### src/rtl/uart_pkg.sv
// uart_pkg
//   Shared definitions for the image-processor serial link: receiver FSM
//   state encoding, default frame geometry and the image-upload request code.
//   No ports; imported by the receive sampler.
package uart_pkg;

    localparam int         UART_OVERSAMPLE = 16;
    localparam int         UART_DATA_BITS  = 8;
    localparam logic [7:0] UART_IMG_REQ    = 8'hF0;

    typedef enum logic [2:0] {
        IDLE,
        START,
        DATA,
        STOP,
        BREAK
    } rx_state_t;

endpackage

### src/rtl/uart_rx_sampler_rx_sync.sv
// rx_sync
//   Metastability synchroniser for the asynchronous serial line. The chain
//   resets to 1 so that a reset never looks like a start bit.
// Ports
//   clk    in   system clock
//   clear  in   asynchronous active-low reset
//   rx     in   raw serial line (asynchronous)
//   rx_s   out  line after SYNC_STAGES flops
module rx_sync #(
    parameter int SYNC_STAGES = 2
) (
    input  logic clk,
    input  logic clear,
    input  logic rx,
    output logic rx_s
);

    logic [SYNC_STAGES-1:0] chain;

    always_ff @(posedge clk or negedge clear) begin
        if (!clear) begin
            chain <= '1;
        end else begin
            chain <= {chain[SYNC_STAGES-2:0], rx};
        end
    end

    assign rx_s = chain[SYNC_STAGES-1];

endmodule

### src/rtl/uart_rx_sampler.sv
// uart_rx_sampler
//   Receive stage of the image-processor link. Recovers LSB-first 8N1 bytes
//   from the oversampled serial line using a three-sample majority vote
//   around the bit centre, with false-start rejection, framing-error and
//   overrun detection.
// Ports
//   clk_50m    in   system clock, all logic on posedge
//   clear      in   asynchronous active-low reset
//   rx         in   raw serial line, idle high
//   rx_clk_en  in   one-cycle strobe at OVERSAMPLE x baud
//   ready_clr  in   consumer ack; clears ready, frame_err, overrun
//   data_out   out  last good byte, held until the next good byte
//   ready      out  sticky: byte waiting in data_out
//   rx_busy    out  frame reception in progress
//   frame_err  out  sticky: stop bit sampled low
//   overrun    out  sticky: byte completed while ready was still set
module uart_rx_sampler
    import uart_pkg::*;
#(
    parameter int OVERSAMPLE  = UART_OVERSAMPLE,
    parameter int DATA_BITS   = UART_DATA_BITS,
    parameter int SYNC_STAGES = 2
) (
    input  logic                 clk_50m,
    input  logic                 clear,
    input  logic                 rx,
    input  logic                 rx_clk_en,
    input  logic                 ready_clr,
    output logic [DATA_BITS-1:0] data_out,
    output logic                 ready,
    output logic                 rx_busy,
    output logic                 frame_err,
    output logic                 overrun
);

    localparam int TICK_W = $clog2(OVERSAMPLE);
    localparam int BIT_W  = (DATA_BITS > 1) ? $clog2(DATA_BITS) : 1;

    // Vote window: ticks M-1, M, M+1 around the bit centre.
    localparam logic [TICK_W-1:0] TICK_VOTE_LO = TICK_W'(OVERSAMPLE / 2 - 1);
    localparam logic [TICK_W-1:0] TICK_VOTE_MD = TICK_W'(OVERSAMPLE / 2);
    localparam logic [TICK_W-1:0] TICK_VOTE_HI = TICK_W'(OVERSAMPLE / 2 + 1);
    localparam logic [TICK_W-1:0] TICK_LAST    = TICK_W'(OVERSAMPLE - 1);
    localparam logic [BIT_W-1:0]  BIT_LAST     = BIT_W'(DATA_BITS - 1);

    function automatic logic maj3(input logic a, input logic b, input logic c);
        return (a & b) | (a & c) | (b & c);
    endfunction

    rx_state_t            state;
    logic                 rx_s;
    logic [TICK_W-1:0]    tick_cnt;
    logic [TICK_W-1:0]    tick_next;
    logic [BIT_W-1:0]     bit_cnt;
    logic                 samp_lo;
    logic                 samp_md;
    logic                 vote;
    logic                 at_vote;
    logic [DATA_BITS-1:0] shreg;

    rx_sync #(
        .SYNC_STAGES (SYNC_STAGES)
    ) u_rx_sync (
        .clk   (clk_50m),
        .clear (clear),
        .rx    (rx),
        .rx_s  (rx_s)
    );

    assign tick_next = (tick_cnt == TICK_LAST) ? '0 : tick_cnt + 1'b1;
    // The third vote sample is the live synchronised line at tick M+1.
    assign vote      = maj3(samp_lo, samp_md, rx_s);
    assign at_vote   = rx_clk_en && (tick_cnt == TICK_VOTE_HI);

    // Sample and shift registers carry data only; they are always rewritten
    // before being consumed, so they need no reset.
    always_ff @(posedge clk_50m) begin
        if (rx_clk_en && (state != IDLE) && (state != BREAK)) begin
            if (tick_cnt == TICK_VOTE_LO) samp_lo <= rx_s;
            if (tick_cnt == TICK_VOTE_MD) samp_md <= rx_s;
        end
        if (at_vote && (state == DATA)) begin
            shreg <= {vote, shreg[DATA_BITS-1:1]};
        end
    end

    // ---- FSM, counters and sticky flags ----
    always_ff @(posedge clk_50m or negedge clear) begin
        if (!clear) begin
            state     <= IDLE;
            tick_cnt  <= '0;
            bit_cnt   <= '0;
            rx_busy   <= 1'b0;
            data_out  <= '0;
            ready     <= 1'b0;
            frame_err <= 1'b0;
            overrun   <= 1'b0;
        end else begin
            // Ack first; any flag set below in the same cycle overrides it.
            if (ready_clr) begin
                ready     <= 1'b0;
                frame_err <= 1'b0;
                overrun   <= 1'b0;
            end

            if (rx_clk_en) begin
                case (state)
                    IDLE: begin
                        if (!rx_s) begin
                            tick_cnt <= '0;
                            rx_busy  <= 1'b1;
                            state    <= START;
                        end
                    end
                    START: begin
                        tick_cnt <= tick_next;
                        if (tick_cnt == TICK_VOTE_HI && vote) begin
                            // Glitch shorter than half a bit: not a real start.
                            rx_busy <= 1'b0;
                            state   <= IDLE;
                        end else if (tick_cnt == TICK_LAST) begin
                            bit_cnt <= '0;
                            state   <= DATA;
                        end
                    end
                    DATA: begin
                        tick_cnt <= tick_next;
                        if (tick_cnt == TICK_LAST) begin
                            bit_cnt <= bit_cnt + 1'b1;
                            if (bit_cnt == BIT_LAST) begin
                                state <= STOP;
                            end
                        end
                    end
                    STOP: begin
                        tick_cnt <= tick_next;
                        if (tick_cnt == TICK_VOTE_HI) begin
                            if (vote) begin
                                data_out <= shreg;
                                ready    <= 1'b1;
                                if (ready) overrun <= 1'b1;
                                rx_busy  <= 1'b0;
                                state    <= IDLE;
                            end else begin
                                frame_err <= 1'b1;
                                state     <= BREAK;
                            end
                        end
                    end
                    BREAK: begin
                        // A line held low must return high before re-framing.
                        if (rx_s) begin
                            rx_busy <= 1'b0;
                            state   <= IDLE;
                        end
                    end
                    default: begin
                        rx_busy <= 1'b0;
                        state   <= IDLE;
                    end
                endcase
            end
        end
    end

endmodule

### config.mk
export PLATFORM = asap7
export DESIGN_NAME = uart_rx_sampler
export DESIGN_NICKNAME = d
export VERILOG_FILES = /design/src/rtl/uart_pkg.sv /design/src/rtl/uart_rx_sampler_rx_sync.sv /design/src/rtl/uart_rx_sampler.sv
export SDC_FILE = /design/constraint.sdc
export NUM_CORES = 1
export LEC_CHECK = 0
export BUFFER_PORTS_ARGS = -buffer_cell BUFx4_ASAP7_75t_R
export CAP_MARGIN = 0
export CORE_MARGIN = 1.5
export CORE_UTILIZATION = 35
export CORNER = BC
export DETAILED_ROUTE_END_ITERATION = 7
export GPL_TIMING_DRIVEN = 1
export HOLD_SLACK_MARGIN = 8.0
export PLACE_DENSITY = 0.6
export SYNTH_ARGS = -nofsm -noshare
export SYNTH_HDL_FRONTEND = slang
export SYNTH_SLANG_ARGS = --single-unit
### constraint.sdc
# times in ps, capacitances in fF
create_clock -name clk_50m -period 342 [get_ports clk_50m]
set_clock_uncertainty 5 [all_clocks]
set_input_delay 0 -clock clk_50m [delete_from_list [all_inputs] [get_ports clk_50m]]
set_output_delay 0 -clock clk_50m [all_outputs]
set_load 10 [all_outputs]
# [Word-level counts from Yosys, hierarchy flattened]
# Index checks and enable logic that the tools add are counted.
[word_totals] reg_bits=34 input_bits=5 out_inout_bits=12 elab_cells=95
[classes] add_sub_neg=2 eq_ne=20 mux=38 bitwise_logic=6 reduce_logical=17
[ops] operator="3-bit 2-to-1 mux" n=11
[ops] operator="1-bit 2-to-1 mux" n=21
[ops] operator="3-bit one-hot mux with 5 select lines" n=1
[ops] operator="2-bit != test (second input constant)" n=7
[ops] operator="7-bit AND reduction" n=2
[ops] operator="4-bit == test (second input constant)" n=3
[ops] operator="4-bit 2-to-1 mux" n=2
[ops] operator="4-bit one-hot mux with 2 select lines" n=1
[ops] operator="3-bit by 2-bit == test with 1-bit output (second input constant)" n=2
[ops] operator="3-bit == test (second input constant)" n=2
[ops] operator="3-bit != test (second input constant)" n=2
[ops] operator="3-bit one-hot mux with 2 select lines" n=1
[ops] operator="1-bit logical AND" n=5
[ops] operator="1-bit one-hot mux with 5 select lines" n=1
[ops] operator="5-bit AND reduction" n=1
[ops] operator="4-bit by 1-bit adder with 4-bit output (second input constant)" n=1
[ops] operator="4-bit by 3-bit == test with 1-bit output (second input constant)" n=1
[ops] operator="2-bit by 1-bit != test with 1-bit output (second input constant)" n=2
[ops] operator="2-bit AND reduction" n=2
[ops] operator="4-bit AND reduction" n=1
[ops] operator="2-bit nonzero test" n=2
[ops] operator="3-bit by 1-bit adder with 3-bit output (second input constant)" n=1
[ops] operator="1-bit AND" n=3
[ops] operator="3-bit by 1-bit == test with 1-bit output (second input constant)" n=1
[ops] operator="other kinds (6)" n=7

# [Logic depth before layout (Yosys ltp)]
# Gate-level depths: netlist of run 1.
[logic_depth] word_depth=7 ltp_mapped=8 ltp_nobuf=5

# [Hierarchy]
# Synthesis of run 1 repeated with hierarchy kept, for this count alone.
[unflattened] hier_cells=180 hier_area_um2=25.296
[by_module_without_submodules] mod="uart_rx_sampler" instances=1 cells_per_inst=175 area_each_um2=24.349 seq_area_each_um2=11.256
[by_module_without_submodules] mod="rx_sync" instances=1 cells_per_inst=5 area_each_um2=0.948 seq_area_each_um2=0.758

# [Worst setup path after synthesis of run 1]
# OpenSTA, ideal clock, no wires.
[synth_path] path_kind="flip-flop to flip-flop" startpoint="reg u_rx_sync.chain[1]" endpoint="reg state[0]" setup_time_ps=14.7 t_arrival_ps=171.5 t_required_ps=322.3 setup_slack_ps=150.8 stages_incl_launch_ff=6 cell_sequence="DFFASRHQNx1 -> MAJx2 -> OR5x1 -> OAI21x1 -> AND5x1 -> AO21x2"
[synth_via] elab_chain_cells=6 elab_cells_between_ends=11 classes_between="3 x eq/ne; 2 x mux; 4 x bitwise; 2 x reduce/logical"
[synth_rtl] item="start, declared" line="uart_rx_sampler_rx_sync.sv:18" rtl="logic [SYNC_STAGES-1:0] chain;"
[synth_rtl] item="start signal, assigned" line="uart_rx_sampler_rx_sync.sv:24" rtl="chain <= {chain[SYNC_STAGES-2:0], rx};"
[synth_rtl] item="1-bit AND" line="uart_rx_sampler.sv:47" rtl="return (a & b) | (a & c) | (b & c);"
[synth_rtl] item="1-bit OR (2 in a row)" line="uart_rx_sampler.sv:47"
[synth_rtl] item="1-bit logical AND" line="uart_rx_sampler.sv:117" rtl="if (tick_cnt == TICK_VOTE_HI && vote) begin"
[synth_rtl] item="3-bit != test (no line) / 3-bit 2-to-1 mux (equally long branches)"
[synth_rtl] item="7-bit AND reduction (no line) / 3-bit one-hot mux with 5 select lines (equally long branches)"
[synth_rtl] item="end signal, assigned" line="uart_rx_sampler.sv:120" rtl="state <= IDLE;"
[synth_rtl] item="end signal, assigned" line="uart_rx_sampler.sv:123" rtl="state <= DATA;"
[synth_rtl] item="end signal, assigned" line="uart_rx_sampler.sv:131" rtl="state <= STOP;"
[synth_rtl] item="end, declared" line="uart_rx_sampler.sv:50" rtl="rx_state_t state;"
# Several ways; a longest one is shown, not always the timed one.
# A chain may end at the register's enable or synchronous reset.

# [Final worst setup path of run 1]
[layout_path] startpoint="reg state[0]" endpoint="reg data_out[5]"
[layout_via] elab_chain_cells=2
[layout_rtl] item="start signal, assigned" line="uart_rx_sampler.sv:90" rtl="state <= IDLE;"
[layout_rtl] item="start signal, assigned" line="uart_rx_sampler.sv:112" rtl="state <= START;"
[layout_rtl] item="start signal, assigned" line="uart_rx_sampler.sv:120"
[layout_rtl] item="3-bit by 2-bit == test with 1-bit output" line="uart_rx_sampler.sv:107" rtl="case (state)"
[layout_rtl] item="4-bit AND reduction (no line)"
[layout_rtl] item="end signal, assigned" line="uart_rx_sampler.sv:139" rtl="data_out <= shreg;"
[layout_rtl] item="end, declared" line="uart_rx_sampler.sv:29" rtl="output logic [DATA_BITS-1:0] data_out,"
# Every way passes these cells.

==> run summary, run 1 <==
status -> complete, no violations
crit path to -> data_out[5]
total global-route track usage -> 0.0396
Final setup viols -> 0
# rows -> 30
CTS max path bufs -> 2
clk slew on worst S/H paths -> 24 ps
nets -> 233
startpoint types -> flip-flop
share of flip-flops with an asynchronous set or reset -> 0.706
Tmin final -> 235 ps
Max Fclk -> 4250 MHz
Sw Pwr -> 138 uW
LEAKAGE -> 16.6 nW
WL final -> 398 microns
die area -> 132 sq um
IO buf count -> 16
Worst Setup End Kind -> flip-flop
routed length on M3 -> 195 microns
r2r setup slk -> 107 ps
final setup margin -> 107 ps
grt ovf -> 0
root buffer cell -> BUFx2
Yosys warnings -> 1
DRC viols -> 0
maximum vdd drop -> 2.43 mV
die height -> 11.5 microns
HP Class -> in2async
Reg area -> 12.0 sq um
RR Endpoint -> data_out[5]
RSZ-0062 raised after global routing -> no
Worst EP arrival -> 256 ps
worst skew pair latency -> 38 ps
post-synthesis sequential area ratio -> 0.478
Seq pwr share -> 0.460
Routed M2 length -> 163 microns
Clock power frac -> 0.274
Pwr Density -> 12800 mW/mm^2
P&R area growth vs syn -> 21.2%
hold_buf cts -> 15
final hold violation count -> 0
fillers -> 371
Worst R2R Path Depth -> 4
Gate power share -> 0.266
drt wl/cell -> 1.38 microns
Worst Max-Slew Pin Slew -> 107 ps
I/O pin total -> 17
Core Box Area -> 68.2 sq um
highest routed layer -> M5
Die X -> 11.5 microns
vias in the first global route -> 1531
Max-Cap Viols -> 0
footprint of the multi-input gates -> 10.7 sq um
CTS buffer count -> 5
CP startpoint -> state[0]
Switching Share -> 0.352
TritonRoute pass-1 iters -> 2
WL M4 -> 25 microns
Synth Instances -> 174
gpl congestion -> 0.547
Crit Path Class -> reg2reg
Seq cells post-synth -> 34
commonest register cell after synthesis -> DFFASRHQNx1
Iter 0 DRT Violations -> 18
Mapped Area -> 25.1 sq um
Crit Path Max Fanout -> 17
layout cell share with drive strength beyond 1 -> 0.341
Clock Sinks -> 34
Crit path required time -> 363 ps
post-synthesis average cell area -> 0.144 sq um
post-cts sizing count -> 0
H-tree Lvls -> 2
vias per cell -> 5.70
Max-slew headroom -> 0.667
vias post-DR -> 1647
Setup Buffers After CTS -> 0
DP Wirelength -> 300 microns
wire length of the first global-routing pass -> 678 microns
max-slew violations -> 0
largest net degree at the start of global routing -> 25
Yosys cell types -> 35
Internal -> 254 uW
reg2reg start -> state[0]
Tcrit/Tclk final -> 0.688
initial core utilization -> 0.368
setup_tns -> 0 ps
antenna diode instance count -> 0
pre-CTS WS -> 110 ps
CTS tree -> done
DRT antenna net count -> 0
[worst max-delay path: stages (launching register included)]
cell         delay (ps)
DFFASRHQNx1          67
INVx1                29
AND3x1               24
AND4x1               64
OA21x2               29
[metal layers]
layer  track usage  vias to the layer above
M5          0.0163                        0
M6               0                        0
M1               -                      664
M7               0                        -
M4          0.0158                       12
M3          0.0769                       69
M2          0.0847                      902
[power by group through the flow]
stage / Combinational [mW] / Clock (mW) / Sequential (mW)
after global placement: 0.0996 / 0 / 0.184
after global routing: 0.109 / 0.115 / 0.182
final: 0.104 / 0.107 / 0.180
after CTS: 0.104 / 0.109 / 0.180
after detailed placement: 0.100 / 0 / 0.184
after floorplan: 0.0976 / 0 / 0.177
[per-stage QoR]
stage	cells	cell area (sq um)	utilization	total power [mW]	hold WS (ps)
after floorplan	197	26.1	-	0.274	-30.8
after global placement	265	28.4	0.417	0.283	1.33
after detailed placement	265	28.4	0.417	0.284	1.33
after CTS	288	30.4	0.446	0.393	9.53
after global routing	289	30.5	0.447	0.405	15.0
final	289	30.5	0.447	0.391	15.0
[how the worst min path moves through the flow]
| stage | from | endpoint | depth (start not counted) |
|---|---|---|---|
| 6_report | clear | bit_cnt[1] | 5 |
| 5_1_grt | clear | bit_cnt[1] | 5 |
| 4_1_cts | ready_clr | ready | 6 |
| 3_5_place_dp | rx | u_rx_sync.chain[0] | 1 |
| 3_3_place_gp | rx | u_rx_sync.chain[0] | 1 |
| 2_1_floorplan | clear | u_rx_sync.chain[0] | 0 |
[state kept, by name, indices dropped and copies added, names as in the netlist]
register / cells
samp_md: 1
overrun: 1
rx_busy: 1
frame_err: 1
tick_cnt: 4
shreg: 8
samp_lo: 1
state: 3
data_out: 8
u_rx_sync.chain: 2
ready: 1
bit_cnt: 3
[area by class of cell]
class / instances / area share
Multi-Input combinational cell: 102 / 0.351
Clock buffer: 7 / 0.0254
Inverter: 29 / 0.0431
Timing Repair Buffer: 32 / 0.0919
Clock inverter: 1 / 0.00287
Tie cell: 24 / 0.0344
Sequential cell: 34 / 0.394
Tap cell: 60 / 0.0574
[synthesized netlist by cell type (2+ instances only)]
cell / count / area, sq um
DFFASRHQNx1: 24 / 9.10
AND2x2: 9 / 0.787
AOI21x1: 12 / 1.40
DFFHQNx1: 10 / 2.92
AND3x1: 12 / 1.05
NAND3x1: 2 / 0.321
OA211x2: 5 / 0.583
AO32x1: 2 / 0.233
BUFx6f: 3 / 0.437
AND4x2: 3 / 0.350
AND4x1: 2 / 0.204
AO22x1: 2 / 0.262
BUFx3: 3 / 0.262
OA21x2: 11 / 1.12
NAND2x1: 13 / 1.14
OAI21x1: 5 / 0.583
AO21x1: 6 / 0.525
NOR2x1: 3 / 0.262
AO21x2: 2 / 0.204
OR3x1: 2 / 0.175
INVx1: 28 / 1.22
AND5x1: 2 / 0.233
[logic make-up (layout without fill, tap and decap cells)]
group | count (synthesis) | after routing | synth area share
flip-flops | 34 | 34 | 0.478
adder cells (fa/ha/maj) | 1 | 1 | 0.00522
other | 1 | 24 | 0.00174
XOR/XNOR | 1 | 1 | 0.00638
AND/OR/NAND/NOR | 53 | 53 | 0.204
AO/OA/AOI/OAI | 47 | 47 | 0.210
buffers and inverters | 37 | 69 | 0.0951
[placed cells by master, fill, tap and decap left out, types with 2 or more instances in the layout]
| cell | count |
|---|---|
| INVx1 | 28 |
| DFFASRHQNx1 | 24 |
| TIEHIx1 | 24 |
| BUFx2 | 21 |
| BUFx4 | 16 |
| NAND2x1 | 13 |
| AND3x1 | 12 |
| AOI21x1 | 12 |
| OA21x2 | 11 |
| DFFHQNx1 | 10 |
| AND2x2 | 9 |
| AO21x1 | 6 |
| OAI21x1 | 5 |
| OA211x2 | 5 |
| AND4x2 | 3 |
| NOR2x1 | 3 |
| INVx4 | 2 |
| AO32x1 | 2 |
| AO22x1 | 2 |
| AND4x1 | 2 |
| AND5x1 | 2 |
| OR3x1 | 2 |
| NAND3x1 | 2 |
| AO21x2 | 2 |
Power figures use the tool's default switching activity.
==> run 2, diff against run 1 <==
clock period = 240 ps   (was 342 ps; I/O delays follow)
==> run 2 against run 1 <==
Worst setup slack lost 79 ps. Maximum frequency grew 11%. Sequential share of layout area is essentially flat. Wire length increased by 1.5%. Utilization hardly changed. Via count rose by 1.9%. Design area hardly changed. Non-clock buffer count rose by 2. Die area did not move. Critical path type unchanged. Critical endpoint is now state[0]. Largest power group unchanged. Highest routed layer unchanged.
==> run summary, run 2 (same netlist as run 1, synthesis figures left out) <==
Placed Area -> 28.8 sq um (+1.2%)
hold_buf cts -> 14 (-1)
startpoint types -> flip-flop
crit path to -> state[0]
grt ovf -> 0 (unchanged)
Crit Path Class -> reg2reg
Worst Setup End Kind -> flip-flop
Die X -> 11.5 microns (unchanged)
I/O pin total -> 17 (unchanged)
antenna diode instance count -> 0 (unchanged)
CTS max path bufs -> 2 (unchanged)
vias per cell -> 5.77 (+1.2%)
vias in the first global route -> 1590 (+3.9%)
wire length of the first global-routing pass -> 716 microns (+5.6%)
RSZ-0062 raised after global routing -> no
die area -> 132 sq um (unchanged)
nets -> 235 (+0.86%)
setup_tns -> 0 ps (unchanged)
H-tree Lvls -> 2 (unchanged)
Setup Buffers After CTS -> 0 (unchanged)
CTS buffer count -> 5 (unchanged)
initial core utilization -> 0.368 (unchanged)
status -> complete, no violations
Worst EP arrival -> 233 ps (-23 ps)
LEAKAGE -> 16.7 nW (+0.52%)
Non-Filler Instances -> 291 (+0.69%)
Max Fclk -> 4720 MHz (+11%)
Crit path required time -> 261 ps (-101 ps)
routed length on M3 -> 184 microns (-5.6%)
layout cell share with drive strength beyond 1 -> 0.346 (+0.00571)
gpl congestion -> 0.515 (-5.8%)
critical path depth -> 5 (+1)
Pwr Density -> 17300 mW/mm^2 (+35%)
vias post-DR -> 1679 (+1.9%)
total global-route track usage -> 0.0407 (+0.00113)
biggest registers after layout -> data_out x8, shreg x8, tick_cnt x4
most common cell after layout, fill and taps aside -> INVx1
Iter 0 DRT Violations -> 21 (+3)
Max-slew headroom -> 0.750 (+0.0839)
max-slew violations -> 0 (unchanged)
post-layout util -> 0.446 (about the same)
WL M4 -> 29 microns (+16%)
TritonRoute pass-1 iters -> 2 (unchanged)
Core Box Area -> 68.2 sq um (unchanged)
final hold violation count -> 0 (unchanged)
DRC viols -> 0 (unchanged)
Buf+Inv Stages, Crit Path -> 1 (unchanged)
WL final -> 404 microns (+1.5%)
Max stage delay on crit path -> 62 ps (-5 ps)
crit-path cells -> INVx1, AND3x1, OAI21x1, NAND3x1, AO21x2
Worst R2R Path Depth -> 5 (+1)
clk slew on worst S/H paths -> 25 ps (about the same)
drt wl/cell -> 1.39 microns (+0.81%)
P&R area growth vs syn -> 21.1% (about the same)
die height -> 11.5 microns (unchanged)
highest-count cells in the layout ignoring fill and taps -> INVx1 (28), DFFASRHQNx1 (24), TIEHIx1 (24)
r2r setup slk -> 28 ps (-79 ps)
Routed M2 length -> 175 microns (+7.4%)
Slowest-stage cell, CP -> DFFASRHQNx1
HP Class -> in2reg
CP startpoint -> state[1]
IO buf count -> 16 (unchanged)
Max-Cap Viols -> 0 (unchanged)
DRT antenna net count -> 0 (unchanged)
WHS -> 10.9 ps (-4.12 ps)
fin area -> 30.4 sq um (about the same)
Worst Max-Slew Pin Slew -> 79.9 ps (-26.8 ps)
Crit Path Max Fanout -> 8 (-9)
Tcrit/Tclk final -> 0.882 (+0.195)
worst skew pair latency -> 39 ps (about the same)
Tmin final -> 212 ps (-23.4 ps)
DP Wirelength -> 294 microns (-2.3%)
RR Endpoint -> state[0]
maximum vdd drop -> 2.85 mV (+17%)
post-cts sizing count -> 0 (unchanged)
root buffer cell -> BUFx2
Clock Sinks -> 34 (unchanged)
cell family with most CP delay -> simple AND/OR/NAND/NOR gates
CTS tree -> done
# rows -> 30 (unchanged)
Placed Instances -> 269 (+1.5%)
largest net degree at the start of global routing -> 25 (unchanged)
Final setup viols -> 0 (unchanged)
reg2reg start -> state[1]
## run 2: changes by cell type in the layout (fill, tap and decap cells not counted)
cell,before,now
BUFx12,1,0
BUFx2,21,19
BUFx3,0,4
BUFx4f,0,1
BUFx8,1,0
INVx3,0,2
INVx4,2,1
## run 2: area by class of cell
| type | count | area, sq um |
|---|---|---|
| Tie cell | 24 | 1.05 |
| Sequential cell | 34 | 12.0 |
| Multi-Input combinational cell | 102 | 10.7 |
| Tap cell | 60 | 1.75 |
| Clock inverter | 2 | 0.146 |
| Inverter | 29 | 1.31 |
| Timing Repair Buffer | 34 | 3.00 |
| Fill cell | 376 | 37.8 |
| Clock buffer | 6 | 0.481 |
## run 2: worst min-delay path by stage
stage | slack [ps] | start | cells past startpoint | end
final | 11 | ready_clr | 6 | overrun
after global routing | 11 | ready_clr | 6 | ready
after CTS | 10 | ready_clr | 6 | ready
after detailed placement | 2 | rx | 1 | u_rx_sync.chain[0]
after global placement | 2 | rx | 1 | u_rx_sync.chain[0]
after floorplan | -31 | clear | 0 | u_rx_sync.chain[0]
## run 2: worst reg2reg max path, stage delays in order, from the launching register on
cell,delay [ps]
DFFASRHQNx1,62
INVx1,21
AND3x1,44
OAI21x1,26
NAND3x1,22
AO21x2,20
## run 2: report_power, final
group	internal, mW	total, mW	switching [mW]
clock	0.0427	0.121	0.0780
combinational	0.0699	0.151	0.0812
sequential	0.216	0.255	0.0392
total	0.328	0.527	0.198
## run 2: through the flow
step	total power, mW	setup WS [ps]
CTS	0.528	28.9
finish	0.527	28.2
global route	0.547	21.9
detailed placement	0.407	33.1
global placement	0.407	32.3
floorplan	0.391	48.8
## run 2: per-layer routing
layer  global-route usage  vias up  share of wire
M1                      -      668              -
M2                 0.0977      921           0.43
M3                 0.0723       75           0.46
M4                 0.0102       15          0.072
M5                 0.0200        0          0.037
M6                      0        0              0
M7                      0        -              0
==> run 3, diff against run 2 <==
clock period = 260 ps   (was 240 ps; I/O delays follow)
==> run 3 against run 2 <==
First-iteration DRC count is 4.8% lower. Combinational power is 9% lower. Flip-flop and latch count stayed put. Count of clock-buffer cells in the layout is 1 higher. Non-clock buffer count is 2 lower. Critical path depth stayed put. Register-to-register slack better by 13 ps. Via count is 3.3% lower. Critical endpoint unchanged. Largest power group unchanged. Highest routed layer unchanged.
==> run summary, run 3 (same netlist as run 1, synthesis figures left out) <==
status -> complete, no violations
nets -> 233 (-0.85%)
grt M3 use -> 0.0684 (-0.00388)
largest net degree at the start of global routing -> 25 (unchanged)
layout cell share with drive strength beyond 1 -> 0.341 (-0.00571)
Worst Max-Slew Pin Slew -> 80.9 ps (+0.982 ps)
Seq pwr share -> 0.489 (+0.005)
Max Fclk -> 4570 MHz (-3.2%)
Tcrit/Tclk final -> 0.841 (-0.0413)
fin area -> 30.3 sq um (-0.62%)
startpoint types -> flip-flop
fillers -> 373 (-0.80%)
Placed Area -> 28.5 sq um (-0.91%)
max-slew violations -> 0 (unchanged)
Worst Setup End Kind -> flip-flop
Reg area -> 12.0 sq um (unchanged)
Clock Sinks -> 34 (unchanged)
maximum vdd drop -> 3.19 mV (+12%)
biggest registers after layout -> data_out x8, shreg x8, tick_cnt x4
reg2reg start -> state[1]
Die X -> 11.5 microns (unchanged)
final hold violation count -> 0 (unchanged)
Internal -> 304 uW (-7.4%)
Clock power frac -> 0.225 (-0.004)
RSZ-0062 raised after global routing -> no
vias in the first global route -> 1379 (-13%)
IO buf count -> 16 (unchanged)
CTS max path bufs -> 2 (unchanged)
r2r setup slk -> 41 ps (+13 ps)
DP Wirelength -> 288 microns (-2.0%)
Buf+Inv Stages, Crit Path -> 1 (unchanged)
# rows -> 30 (unchanged)
Final setup viols -> 0 (unchanged)
wire length of the first global-routing pass -> 670 microns (-6.4%)
HP Class -> in2reg
WL final -> 405 microns (+0.25%)
Worst EP arrival -> 241 ps (+8 ps)
I/O pin total -> 17 (unchanged)
Sw Pwr -> 179 uW (-10%)
footprint of the multi-input gates -> 10.7 sq um (unchanged)
DRT antenna net count -> 0 (unchanged)
drt wl/cell -> 1.40 microns (+0.94%)
CTS buffer count -> 5 (unchanged)
most common cell after layout, fill and taps aside -> INVx1
LEAKAGE -> 16.4 nW (-1.8%)
Slowest-stage cell, CP -> DFFASRHQNx1
CP startpoint -> state[1]
highest-count cells in the layout ignoring fill and taps -> INVx1 (28), DFFASRHQNx1 (24), TIEHIx1 (24)
initial core utilization -> 0.368 (unchanged)
Non-Filler Instances -> 289 (-0.69%)
setup_tns -> 0 ps (unchanged)
H-tree Lvls -> 2 (unchanged)
Crit Path Max Fanout -> 8 (unchanged)
Switching Share -> 0.370 (-0.00668)
Iter 0 DRT Violations -> 20 (-4.8%)
Max-slew headroom -> 0.747 (-0.00307)
gpl congestion -> 0.520 (+0.97%)
crit-path cells -> INVx1, AND3x1, OAI21x1, NAND3x1, AO21x2
Tmin final -> 219 ps (+6.92 ps)
Crit Path Class -> reg2reg
clk slew on worst S/H paths -> 25 ps (about the same)
grt ovf -> 0 (unchanged)
total global-route track usage -> 0.0388 (-0.00198)
die height -> 11.5 microns (unchanged)
Gate power share -> 0.286 (about the same)
vias post-DR -> 1623 (-3.3%)
Crit path required time -> 282 ps (+21 ps)
P&R area growth vs syn -> 20.4%
cell family with most CP delay -> flip-flops
Max-Cap Viols -> 0 (unchanged)
Top Usage Layer GRT -> M2
antenna diode instance count -> 0 (unchanged)
die area -> 132 sq um (unchanged)
worst skew pair latency -> 37 ps (-2 ps)
total power -> 482 uW (-8.4%)
RR Endpoint -> state[0]
root buffer cell -> BUFx2
crit path to -> state[0]
vias per cell -> 5.62 (-2.7%)
DRC viols -> 0 (unchanged)
CTS tree -> done
M4 usage -> 0.0123 (+0.00209)
Pwr Density -> 15900 mW/mm^2 (-7.8%)
Worst R2R Path Depth -> 5 (unchanged)
Core Box Area -> 68.2 sq um (unchanged)
post-cts sizing count -> 0 (unchanged)
Placed Instances -> 266 (-1.1%)
M2 Usage GRT -> 0.0948 (-0.00289)
critical path depth -> 5 (unchanged)
Setup Buffers After CTS -> 0 (unchanged)
Max stage delay on crit path -> 70 ps (+8 ps)
TritonRoute pass-1 iters -> 4 (+2)
hold_buf cts -> 15 (+1)
## run 3: power groups by stage
stage | sequential (mW) | combinational, mW | clock (mW)
finish | 0.236 | 0.138 | 0.109
global route | 0.238 | 0.144 | 0.118
CTS | 0.236 | 0.138 | 0.111
detailed placement | 0.242 | 0.132 | 0
global placement | 0.242 | 0.132 | 0
floorplan | 0.232 | 0.128 | 0
## run 3: routing by layer
layer  share of wire  wire length [microns]
M2              0.45                    181
M3              0.47                    189
M4             0.054                     22
M5             0.030                     12
M6                 0                      0
M7                 0                      0
## run 3: worst reg2reg max path, stage delays in order, from the launching register on
cell and delay [ps]:
DFFASRHQNx1 70, INVx1 25, AND3x1 43, OAI21x1 25, NAND3x1 22, AO21x2 19
## run 3: worst min-delay path by stage
stage	to	startpoint	cells after the start
6_report	ready	ready_clr	6
3_3_place_gp	u_rx_sync.chain[0]	rx	1
2_1_floorplan	u_rx_sync.chain[0]	clear	0
3_5_place_dp	u_rx_sync.chain[0]	rx	1
5_1_grt	ready	ready_clr	6
4_1_cts	ready	ready_clr	6
## run 3: layout make-up
| cell class | count | area share |
|---|---|---|
| Clock inverter | 1 | 0.00241 |
| Tie cell | 24 | 0.0347 |
| Clock buffer | 7 | 0.0183 |
| Timing Repair Buffer | 32 | 0.0930 |
| Tap cell | 60 | 0.0578 |
| Sequential cell | 34 | 0.397 |
| Inverter | 29 | 0.0434 |
| Multi-Input combinational cell | 102 | 0.353 |
## run 3: metrics by stage
stage,setup WS (ps),hold slack (ps),util
2_1_floorplan,68.8,-30.8,-
3_3_place_gp,43.4,1.42,0.418
3_5_place_dp,40.5,1.55,0.418
4_1_cts,43.0,10.3,0.443
5_1_grt,35.5,11.1,0.443
6_report,41.3,11.5,0.443
